**src/rtl/dmem_port_arbiter.sv**
```systemverilog
// Serialises the lane-A/B memory ops onto the single data_memory port and steers load data back.
// Optional DMEM_ARB_PERF_EN adds conflict_cnt_o, counting cycles that enter ISSUE_B.
module dmem_port_arbiter #(
    parameter int unsigned XLEN         = 32,
    parameter int unsigned READ_LATENCY = 1
) (
    input  logic            clk,
    input  logic            reset,
    input  logic            flush_i,
    input  logic            req_a_i,
    input  logic [3:0]      we_a_i,
    input  logic [XLEN-1:0] addr_a_i,
    input  logic [XLEN-1:0] wdata_a_i,
    input  logic            req_b_i,
    input  logic [3:0]      we_b_i,
    input  logic [XLEN-1:0] addr_b_i,
    input  logic [XLEN-1:0] wdata_b_i,
    output logic            stall_o,
    output logic            rsp_valid_a_o,
    output logic            rsp_valid_b_o,
    output logic [XLEN-1:0] rsp_data_o,
`ifdef DMEM_ARB_PERF_EN
    output logic [31:0]     conflict_cnt_o,
`endif
    output logic [XLEN-1:0] dmem_addr,
    output logic [XLEN-1:0] dmem_wdata,
    output logic [3:0]      dmem_we,
    output logic            dmem_re,
    input  logic [XLEN-1:0] dmem_rdata
);

    localparam int unsigned HEAD = READ_LATENCY - 1;

    typedef enum logic {
        IDLE    = 1'b0,
        ISSUE_B = 1'b1
    } state_t;

    state_t            state;
    logic [3:0]        b_we;
    logic [XLEN-1:0]   b_addr;
    logic [XLEN-1:0]   b_wdata;
    logic [HEAD:0]     tag_valid;
    logic [HEAD:0]     tag_lane;

    logic              issue_valid;
    logic              issue_lane;
    logic [3:0]        issue_we;
    logic [XLEN-1:0]   issue_addr;
    logic [XLEN-1:0]   issue_wdata;
    logic              conflict;
    logic              push;

    // Port mux: the latched B owns the port in ISSUE_B, otherwise A has priority.
    always_comb begin
        issue_valid = 1'b0;
        issue_lane  = 1'b0;
        issue_we    = 4'h0;
        issue_addr  = '0;
        issue_wdata = '0;
        conflict    = 1'b0;
        if (!reset && !flush_i) begin
            if (state == ISSUE_B) begin
                issue_valid = 1'b1;
                issue_lane  = 1'b1;
                issue_we    = b_we;
                issue_addr  = b_addr;
                issue_wdata = b_wdata;
            end else if (req_a_i) begin
                issue_valid = 1'b1;
                issue_we    = we_a_i;
                issue_addr  = addr_a_i;
                issue_wdata = wdata_a_i;
                conflict    = req_b_i;
            end else if (req_b_i) begin
                issue_valid = 1'b1;
                issue_lane  = 1'b1;
                issue_we    = we_b_i;
                issue_addr  = addr_b_i;
                issue_wdata = wdata_b_i;
            end
        end
    end

    assign push       = issue_valid && (issue_we == 4'h0);
    assign stall_o    = conflict;
    assign dmem_addr  = issue_addr;
    assign dmem_wdata = issue_wdata;
    assign dmem_we    = issue_we;
    assign dmem_re    = push;

    always_ff @(posedge clk) begin
        if (reset) begin
            state     <= IDLE;
            b_we      <= 4'h0;
            b_addr    <= '0;
            b_wdata   <= '0;
            tag_valid <= '0;
            tag_lane  <= '0;
        end else begin
            if (state == ISSUE_B) begin
                state <= IDLE;
            end else if (conflict) begin
                state   <= ISSUE_B;
                b_we    <= we_b_i;
                b_addr  <= addr_b_i;
                b_wdata <= wdata_b_i;
            end
            // Tag pipe tracks in-flight loads; a flush kills everything in it.
            for (int i = 1; i < int'(READ_LATENCY); i++) begin
                tag_valid[i] <= tag_valid[i-1] && !flush_i;
                tag_lane[i]  <= tag_lane[i-1];
            end
            tag_valid[0] <= push;
            tag_lane[0]  <= issue_lane;
        end
    end

    assign rsp_valid_a_o = !reset && !flush_i && tag_valid[HEAD] && !tag_lane[HEAD];
    assign rsp_valid_b_o = !reset && !flush_i && tag_valid[HEAD] &&  tag_lane[HEAD];
    assign rsp_data_o    = (rsp_valid_a_o || rsp_valid_b_o) ? dmem_rdata : '0;

`ifdef DMEM_ARB_PERF_EN
    always_ff @(posedge clk) begin
        if (reset) begin
            conflict_cnt_o <= 32'd0;
        end else if (conflict) begin
            conflict_cnt_o <= conflict_cnt_o + 32'd1;
        end
    end
`endif

endmodule

```
**config.mk**
```make
export PLATFORM = asap7
export DESIGN_NAME = dmem_port_arbiter
export DESIGN_NICKNAME = d
export VERILOG_FILES = /design/src/rtl/dmem_port_arbiter.sv
export SDC_FILE = /design/constraint.sdc
export NUM_CORES = 1
export LEC_CHECK = 0
export ABC_AREA = 1
export BUFFER_PORTS_ARGS = -buffer_cell BUFx2_ASAP7_75t_R
export CAP_MARGIN = 20
export CORE_AREA = 1 1 18.2 18.4
export CORNER = WC
export CTS_CLUSTER_SIZE = 8
export DETAILED_ROUTE_END_ITERATION = 6
export DIE_AREA = 0 0 19.2 19.4
export PLACE_DENSITY = 0.57
export SETUP_SLACK_MARGIN = 2.0
export SLEW_MARGIN = 25
export SYNTH_ARGS = -nofsm -noshare
export SYNTH_HDL_FRONTEND = slang
export SYNTH_SLANG_ARGS = --single-unit
export TNS_END_PERCENT = 20
```
**constraint.sdc**
```tcl
# times in ps, capacitances in fF
create_clock -name clk -period 600 [get_ports clk]
set_input_delay 180 -clock clk [delete_from_list [all_inputs] [get_ports clk]]
set_output_delay 180 -clock clk [all_outputs]
set_load 2 [all_outputs]
```
==> key figures, run 1 <==
Floorplanning
  • Starting Density: 0.266
  • Row cnt: 64
  • I/O Pins: between 200 and 300
  • Chip width: roughly 19 µm
  • DIE HEIGHT: about 19 µm
  • Die area: approximately 370 µm²
  • Core Box Area: 297 µm²

Clocking
  • Num CTS Buffers: 9
  • Clk sink count: 71
  • CTS tree: done
  • Max Root-Sink Buffers: 2
  • CTS H-Tree Depth: 3
  • CTS root buffer: BUFx4
  • Clk Latency, worst-skew pair: slightly above 90 ps
  • Clock-pin slew on the worst setup and hold paths: approximately 39 ps
  • Hold_buf cts: 0

STA
  • RSZ-0062 raised after global routing: yes
  • Hold WS: a little over 100 ps
  • Max Slew Vio Count: 0
  • Worst slew margin: 0.321
  • Post-route clock period utilization: 0.989
  • Layout Skew: 4.96 ps
  • Tightest Pin Transition: about 220 ps
  • Tmin final: about 600 ps
  • # setup viols final: 0
  • F_max: around 1700 MHz
  • Hold violation count in the final report: 0

Logic synthesis
  • Asr flop ratio synth: 0
  • Syn_nets: around 850
  • Post-Syn Instances: 675
  • Post-synthesis adder-cell area fraction: 0
  • Leading cell types by count after synthesis: AND3x1, BUFx2, AOI21x1
  • Top-count cell post-synth: AND3x1
  • Yosys reg bits: just over 70
  • Largest cells by area after synthesis: DFFHQNx1, AND3x1, AOI21x1, OA211x2, OA21x2
  • Xor and xnor area share after synthesis: 0
  • Compound-Gate Fraction of Synth Area: 0.372
  • Distinct cells, synth: 24
  • Synth Warn #: 1
  • Post-synthesis simple-gate area fraction: 0.201
  • Yosys top cell area share: 0.262
  • Top FF cell, synth: DFFHQNx1
  • Post-Syn Area: between 70 and 80 µm²
  • Seq/Total Area, Yosys: 0.262
  • Largest family of logic cells by synthesized area: compound AO/OA/AOI/OAI gates
  • Top cell type by total area after synthesis: DFFHQNx1
  • Mean Syn Cell Area: 0.117 µm²

Layout
  • Layout cell share with drive strength beyond 1: 0.555
  • Nets: about 1.1k
  • Final core area utilization: 0.342
  • Final Cell Area: 102 µm²
  • Diodes inserted: 0
  • Layout overhead on the synthesized area: 28.6%

Detailed routing
  • # DRC: 0
  • Routed via count: just under 7k
  • Drt total wl: between 2000 and 2500 µm
  • Post-route ant nets: 0
  • WL per Instance: around 2.3 µm
  • Drt pass-1 iters: 2
  • Iteration-0 DRC Markers: roughly 130
  • Via density: ~6.8

Critical path
  • Worst setup path class: input pin to primary output
  • CP Data Required Time: 420 ps
  • Crit-path max FO: 28
  • Reg-to-reg startpoint: state
  • Reg-to-reg critical path endpoint: b_addr[23]
  • Crit path DAT: 414 ps
  • Reg2Reg Depth: 7
  • Worst R2R Setup Slack: between 150 and 200 ps
  • CP startpoint kind: input pin
  • Critical Path End Type: primary output

Global route
  • Vias in the first global route: roughly 6.5k
  • Largest net degree at the start of global routing: 70
  • First-pass GRT wire length: 3400 µm
  • GR Util All Layers: 0.0714
  • Gr ovfl total: 0

Placement
  • I/O Buffers: about 280
  • RD Place Congestion: roughly 0.54
  • Detailed placement HPWL: about 1700 µm
  • Placed instance area: roughly 96 µm²

Job
  • Max_cap viols: 0

Min path
  • Hold path depth: 2
  • Hold EP: b_wdata[23]
  • Worst min path class: flip-flop to flip-flop
  • Hold Path Origin: b_wdata[23]

Power and ir drop
  • Switching part of the total: 0.265
  • Int Power: between 200 and 250 µW
  • Net Switching: 80.3 µW
  • Peak supply drop: approximately 860 µV
  • Pwr Density: roughly 3000 mW/mm²
  • Logic pwr share: 0.257
  • Leak Pwr: 1.52 µW
  • Clock power share: 0.352
  • Register share of total power: 0.391

Status
  • Status: finished, final reports clean
==> repair_timing <==
| action | in CTS | in global routing |
|---|---|---|
| pin swaps | 0 | 7 |
| endpoints found under the setup margin | 103 | 69 |
| setup buffers | 3 | 3 |
| gates cloned | 1 | 3 |
| gates resized for setup | 13 | 35 |
==> critical path, cell delays in order <==
cell and delay (ps):
BUFx4f 29, BUFx3 58, AO21x1 49, OA211x2 49, BUFx2 36
==> registers in the layout, summed over array words and instances, names as in the netlist <==
signal / cells
tag_lane: 1
b_addr: 32
b_wdata: 32
state: 1
b_we: 4
tag_valid: 1
==> kinds of logic (layout without fill, tap and decap cells) <==
group                  Yosys count  after routing
buffers and inverters          149            363
flip-flops                      71             71
AO/OA/AOI/OAI                  277            277
AND/OR/NAND/NOR                178            178
==> power by group through the flow <==
stage	logic, µW	clock network [µW]	registers, µW
after floorplan	51.9	0	123
after global placement	74.8	0	123
after detailed placement	74.8	0	123
after CTS	75.8	109	119
after global routing	82.1	112	119
final	77.9	107	119
==> final cells by class <==
type / count / area [µm²]
timing repair buffer: 335 / 28.4
fill: 1484 / 195
multi-input combinational: 455 / 45.2
sequential: 71 / 20.7
clock buffer: 14 / 2.41
inverter: 10 / 0.598
tap: 128 / 3.73
timing repair inverter: 3 / 0.350
clock inverter: 1 / 0.102
==> stage by stage <==
stage | setup TNS [ps] | total power [µW] | worst slack, ps | cells
finish | 0 | 303 | 6.38 | 1017
global route | -64.1 | 313 | -6.31 | 1017
CTS | -47.2 | 304 | -5.14 | 1009
detailed placement | -1638 | 198 | -27.9 | 990
global placement | -1534 | 198 | -26.3 | 990
floorplan | 0 | 175 | 32.3 | 675
==> placed cells by master (no fill, tap or decap), drive strengths merged <==
cell type	n
AND3	103
AND2	1
DFFHQN	71
BUF	349
INV	14
OA211	64
AOI21	73
NAND2	70
OAI21	4
OA21	68
AO21	68
NAND3	1
NOR2	3
==> worst max path at each step <==
stage	start	end	slack [ps]
2_1_floorplan	req_a_i	dmem_addr[26]	32
3_3_place_gp	reset	dmem_wdata[24]	-26
3_5_place_dp	reset	dmem_wdata[23]	-28
4_1_cts	state	dmem_wdata[15]	-5
5_1_grt	state	dmem_re	-6
6_report	req_a_i	dmem_addr[10]	6
==> routing by layer <==
metal	vias to the layer above	part of all wire	wire length, µm	global-route usage
M7	-	0	0	0
M6	0	0	0	0
M5	0	0.057	131	0.0289
M4	128	0.11	263	0.0325
M3	436	0.44	1010	0.132
M2	3597	0.39	898	0.158
M1	2743	-	-	-
Power figures use the tool's default switching activity.
==> run 2, diff against run 1 <==
==> constraint.sdc (replaced) <==
# times in ps, capacitances in fF
create_clock -name clk -period 690 [get_ports clk]
set_input_delay 207 -clock clk [delete_from_list [all_inputs] [get_ports clk]]
set_output_delay 207 -clock clk [all_outputs]
set_load 2 [all_outputs]
==> run 2 against run 1 <==
Net effect:
- combinational power shrank 17%
- global-route usage shrank 0.089 points
- critical path type unchanged
- wire length shrank 3.0%
- clock power shrank 19%
==> key figures, run 2 (same netlist as run 1, synthesis figures left out) <==
Detailed routing
  • Drt pass-1 iters: 4 (was 2)
  • WL per Instance: 2.24 µm (was 2.27 µm)
  • Routed via count: 6842 (was 6904)
  • Post-route ant nets: 0 (unchanged)
  • WL M2: 901 µm (was 898 µm)
  • Iteration-0 DRC Markers: 137 (was 133)
  • # DRC: 0 (unchanged)
  • M3 routed wirelength: 931 µm (was 1010 µm)
  • WL M4: 261 µm (was 263 µm)
  • Drt total wl: 2240 µm (was 2300 µm)
  • Via density: 6.85 (was 6.79)

Layout
  • Leading cell type in the layout, fill and taps excluded: BUFx2 (unchanged)
  • Layout overhead on the synthesized area: 24.1% (was 28.6%)
  • Diodes inserted: 0 (unchanged)
  • Largest regs: b_addr: 32 flops, b_wdata: 32 flops, b_we: 4 flops (unchanged)
  • Nets: 1039 (was 1058)
  • Layout cell share with drive strength beyond 1: 0.544 (was 0.555)
  • Finished Layout Cells: 999 (was 1017)
  • Commonest cells after routing, fill and taps aside: BUFx2, AND3x1, AOI21x1 (unchanged)

Global route
  • GR Util All Layers: 0.0705 (was 0.0714)
  • Vias in the first global route: 6484 (was 6542)
  • Gr ovfl total: 0 (unchanged)
  • First-pass GRT wire length: 3370 µm (was 3400 µm)
  • Largest net degree at the start of global routing: 95 (was 70)

STA
  • RSZ-0062 raised after global routing: no (was yes)
  • # setup viols final: 0 (unchanged)
  • Layout Skew: 4.19 ps (was 4.96 ps)
  • Setup TNS: 0 ps (unchanged)
  • Post-route clock period utilization: 0.981
  • Max Slew Vio Count: 0 (unchanged)
  • Tightest Pin Transition: 198 ps (was 217 ps)
  • Worst slew margin: 0.381 (was 0.321)
  • Hold violation count in the final report: 0 (unchanged)
  • Tmin final: around 680 ps
  • F_max: between 1000 and 1500 MHz

Floorplanning
  • Row cnt: 64 (unchanged)
  • Core Box Area: 297 µm² (unchanged)
  • Die area: 372 µm² (unchanged)
  • I/O Pins: 277 (unchanged)
  • Chip width: 19.2 µm (unchanged)
  • DIE HEIGHT: 19.4 µm (unchanged)
  • Starting Density: 0.266 (unchanged)

Clocking
  • Clk sink count: 71 (unchanged)
  • Clock-pin slew on the worst setup and hold paths: 39 ps (about the same)
  • Clk Latency, worst-skew pair: 91 ps (about the same)
  • CTS H-Tree Depth: 3 (unchanged)
  • CTS tree: done (unchanged)
  • Max Root-Sink Buffers: 2 (unchanged)
  • CTS root buffer: BUFx4 (unchanged)
  • Num CTS Buffers: 9 (unchanged)
  • Hold_buf cts: 0 (unchanged)

Critical path
  • Slowest cell on the critical path: BUFx2 (was BUFx3)
  • CP Data Required Time: 483 ps (was 420 ps)
  • Worst setup path class: input pin to primary output (unchanged)
  • Critical Path End Type: primary output (unchanged)
  • Crit path DAT: 470 ps (was 414 ps)
  • Max incr delay on CP: 62 ps (was 58 ps)
  • Most frequent CP cell: BUFx2
  • Crit-path max FO: 19 (was 28)
  • Critical path cell sequence: BUFx3, INVx3, BUFx2, AND3x1, OA211x2, BUFx2 (was BUFx4f, BUFx3, AO21x1, OA211x2, BUFx2)
  • CP startpoint kind: input pin (unchanged)

Placement
  • Detailed placement HPWL: 1650 µm (was 1680 µm)
  • RD Place Congestion: 0.547 (was 0.538)
  • Placed cell count: 978 (was 990)
  • I/O Buffers: 276 (unchanged)

Power and ir drop
  • Pwr Density: 2600 mW/mm² (was 2990 mW/mm²)
  • Peak supply drop: 851 µV (was 861 µV)
  • Leak Pwr: 1.40 µW (was 1.52 µW)

Status
  • Status: finished, final reports clean (unchanged)

Job
  • Max_cap viols: 0 (unchanged)

Min path
  • Worst min path class: flip-flop to flip-flop (unchanged)
run 2: changes by cell type in the layout (fill, tap and decap cells not counted), sizes merged:
cell / delta
BUF: -17
INV: -1
run 2: metrics by stage:
stage	util	instance area (µm²)	setup slack (ps)	hold WS, ps	power [µW]
2_1_floorplan	-	78.9	68.3	102	152
3_3_place_gp	0.318	94.2	13.4	106	171
3_5_place_dp	0.319	94.6	12.1	104	172
4_1_cts	0.327	97.1	10.8	104	258
5_1_grt	0.330	97.9	2.59	106	264
6_report	0.330	97.9	13.2	103	255
run 2: final timing paths:
check,start,to,slack [ps],cells past startpoint
min,b_wdata[24],b_wdata[24],103,2
min reg2reg,b_wdata[24],b_wdata[24],103,2
max reg2reg,state,b_addr[25],256,5
max,req_a_i,dmem_wdata[2],13,6
run 2: metal layers:
layer	up-vias	global-route usage	part of all wire
M1	2706	-	-
M2	3566	0.161	0.40
M3	447	0.124	0.42
M4	123	0.0321	0.12
M5	0	0.0308	0.064
M6	0	0	0
M7	-	0	0
run 2: critical path: cells and delay by family:
family	cells	cell delay, ps
AO/OA/AOI/OAI	1	38
buffers and inverters	4	175
AND/OR/NAND/NOR	1	41
run 2: report_power, final:
group	total [µW]	switching (µW)	internal [µW]
registers	103	2.87	100
clock network	87.1	36.2	50.8
logic	64.5	29.4	33.9
run 2: final cells by class:
cell class	count	area, µm²
timing repair inverter	1	0.0875
clock inverter	2	0.146
timing repair buffer	318	25.3
multi-input combinational	455	45.2
clock buffer	14	2.23
fill	1494	199
tap	128	3.73
inverter	10	0.539
sequential	71	20.7
run 2: timing repair:
item                                   CTS  global route
pin swaps                                0             1
resized for setup                        1             1
setup buffers                            0             2
endpoints found under the hold margin    0             0
cloned                                   1             0
setup endpoints to repair               20            25
==> run 3, diff against run 2 <==
--- a/config.mk
+++ b/config.mk
@@ -8,12 +8,12 @@
 export ABC_AREA = 1
 export BUFFER_PORTS_ARGS = -buffer_cell BUFx2_ASAP7_75t_R
 export CAP_MARGIN = 20
-export CORE_AREA = 1 1 18.2 18.4
+export CORE_AREA = 1 1 13.2 13.4
 export CORNER = WC
 export CTS_CLUSTER_SIZE = 8
 export DETAILED_ROUTE_END_ITERATION = 6
-export DIE_AREA = 0 0 19.2 19.4
-export PLACE_DENSITY = 0.57
+export DIE_AREA = 0 0 14.2 14.4
+export PLACE_DENSITY = 0.94
 export SETUP_SLACK_MARGIN = 2.0
 export SLEW_MARGIN = 25
 export SYNTH_ARGS = -nofsm -noshare
==> run 3 against run 2 <==
Net effect:
- first-iteration DRC count increased by 21%
- utilization increased by 31 points
- fmax increased by 0.32%
- worst hold slack improved by 1.4 ps
- cell count decreased by 5.4%
- sequential cell count unchanged
==> key figures, run 3 (same netlist as run 1, synthesis figures left out) <==
Clocking
  • CTS H-Tree Depth: 3 (unchanged)
  • CTS tree: done (unchanged)
  • Hold_buf cts: 0 (unchanged)
  • Clock-pin slew on the worst setup and hold paths: 32 ps (was 39 ps)
  • Clk sink count: 71 (unchanged)
  • CTS root buffer: BUFx4 (unchanged)
  • Num CTS Buffers: 9 (unchanged)
  • Max Root-Sink Buffers: 2 (unchanged)
  • Clk Latency, worst-skew pair: 90 ps (was 91 ps)

STA
  • Tightest Pin Transition: 235 ps (was 198 ps)
  • # setup viols final: 0 (unchanged)
  • Hold violation count in the final report: 0 (unchanged)
  • Max Slew Vio Count: 0 (unchanged)
  • Worst slew margin: 0.264 (was 0.381)
  • Post-route clock period utilization: 0.978 (was 0.981)
  • Tmin final: 675 ps (was 677 ps)
  • RSZ-0062 raised after global routing: no (unchanged)
  • Setup TNS: 0 ps (unchanged)
  • F_max: 1480 MHz (about the same)
  • Layout Skew: 5.09 ps (was 4.19 ps)

Critical path
  • Critical path startpoint: reset (was req_a_i)
  • Worst setup path class: input pin to primary output (unchanged)
  • CP Data Required Time: 483 ps (about the same)
  • Crit path DAT: 468 ps (was 470 ps)
  • Reg-to-reg startpoint: state (unchanged)
  • Crit-path max FO: 29 (was 19)
  • Reg2Reg Depth: 5 (unchanged)
  • Critical Path End Type: primary output (unchanged)
  • Reg-to-reg critical path endpoint: b_addr[11] (was b_addr[25])
  • Worst R2R Setup Slack: 231 ps (was 256 ps)
  • CP startpoint kind: input pin (unchanged)

Floorplanning
  • Row cnt: 45 (was 64)
  • Core Box Area: 148 µm² (was 297 µm²)
  • DIE HEIGHT: 14.4 µm (was 19.4 µm)
  • I/O Pins: 277 (unchanged)
  • Die area: 204 µm² (was 372 µm²)
  • Starting Density: 0.535 (was 0.266)
  • Chip width: 14.2 µm (was 19.2 µm)

Layout
  • Finished Layout Cells: 945 (was 999)
  • Layout overhead on the synthesized area: 19.3% (was 24.1%)
  • Commonest cells after routing, fill and taps aside: BUFx2, AND3x1, AOI21x1 (unchanged)
  • Nets: 1024 (was 1039)
  • Diodes inserted: 0 (unchanged)
  • Largest regs: b_addr: 32 flops, b_wdata: 32 flops, b_we: 4 flops (unchanged)
  • Layout cell share with drive strength beyond 1: 0.536 (was 0.544)
  • Leading cell type in the layout, fill and taps excluded: BUFx2 (unchanged)

Power and ir drop
  • Logic pwr share: 0.277 (was 0.253)
  • Peak supply drop: 973 µV (was 851 µV)
  • Clock power share: 0.262 (was 0.342)
  • Pwr Density: 2390 mW/mm² (was 2600 mW/mm²)
  • Register share of total power: 0.460 (was 0.405)
  • Switching part of the total: 0.279 (was 0.269)
  • Leak Pwr: 1.33 µW (was 1.40 µW)
  • Int Power: 161 µW (was 185 µW)
  • Net Switching: 62.7 µW (was 68.6 µW)

Detailed routing
  • WL M2: 663 µm (was 901 µm)
  • WL M4: 340 µm (was 261 µm)
  • Post-route ant nets: 0 (unchanged)
  • WL per Instance: 2.09 µm (was 2.24 µm)
  • Via density: 7.24 (was 6.85)
  • Iteration-0 DRC Markers: 166 (was 137)
  • Routed via count: 6844 (was 6842)
  • Drt total wl: 1970 µm (was 2240 µm)
  • M3 routed wirelength: 852 µm (was 931 µm)
  • # DRC: 0 (unchanged)
  • Drt pass-1 iters: 4 (unchanged)

Placement
  • RD Place Congestion: 0.566 (was 0.547)
  • Detailed placement HPWL: 1480 µm (was 1650 µm)
  • I/O Buffers: 276 (unchanged)
  • Placed cell count: 926 (was 978)

Global route
  • Gr ovfl total: 0 (unchanged)
  • First-pass GRT wire length: 3070 µm (was 3370 µm)
  • GR Util All Layers: 0.116 (was 0.0705)
  • Largest net degree at the start of global routing: 73 (was 95)
  • Vias in the first global route: 6441 (was 6484)

Min path
  • Worst min path class: flip-flop to flip-flop (unchanged)
  • Hold path depth: 2 (unchanged)
  • Hold Path Origin: b_wdata[18] (was b_wdata[24])
  • Hold EP: b_wdata[18] (was b_wdata[24])

Status
  • Status: finished, final reports clean (unchanged)

Job
  • Max_cap viols: 0 (unchanged)
==> run 3: final cells by class <==
| class | count | area (µm²) |
|---|---|---|
| fill | 797 | 53.5 |
| tap | 90 | 2.62 |
| timing repair buffer | 303 | 23.5 |
| multi-input combinational | 455 | 45.2 |
| clock buffer | 15 | 1.49 |
| inverter | 10 | 0.539 |
| sequential | 71 | 20.7 |
| timing repair inverter | 1 | 0.0875 |
==> run 3: worst max-delay path: stages <==
cell and delay (ps):
BUFx4 32, NOR2x2 25, BUFx2 72, OA211x2 83, BUFx2 38
==> run 3: power groups by stage <==
| stage | Clock (µW) | Sequential [µW] | Combinational (µW) |
|---|---|---|---|
| after CTS | 60.0 | 104 | 61.6 |
| after floorplan | 0 | 107 | 45.3 |
| after detailed placement | 0 | 107 | 61.5 |
| after global placement | 0 | 107 | 61.0 |
| after global routing | 62.9 | 104 | 65.4 |
| final | 59.0 | 104 | 62.3 |
==> run 3: worst max-delay path by stage <==
stage,end
detailed placement,dmem_wdata[4]
finish,dmem_wdata[1]
global route,dmem_wdata[1]
CTS,dmem_wdata[15]
global placement,dmem_wdata[1]
floorplan,dmem_addr[26]
==> run 3: per-layer routing <==
layer	up-vias	track usage	share of wire
M1	2675	-	-
M6	0	0	0
M5	0	0.0447	0.058
M7	-	0	0
M4	130	0.0655	0.17
M3	585	0.209	0.43
M2	3454	0.251	0.34
==> run 3: per-stage QoR <==
stage	hold slack [ps]	instance area (µm²)	total power (µW)	util	setup slack, ps
final	105	94.1	225	0.638	15.4
after global routing	108	94.1	232	0.638	9.51
after CTS	107	93.4	225	0.633	6.95
after detailed placement	107	91.8	169	0.622	18.7
after global placement	106	91.8	168	0.622	23.8
after floorplan	102	78.9	152	-	68.3
==> run 3: repair_timing <==
item	CTS	global route
cloned	1	0
resized for setup	1	0
setup buffers	0	1
endpoints found under the setup margin	53	38
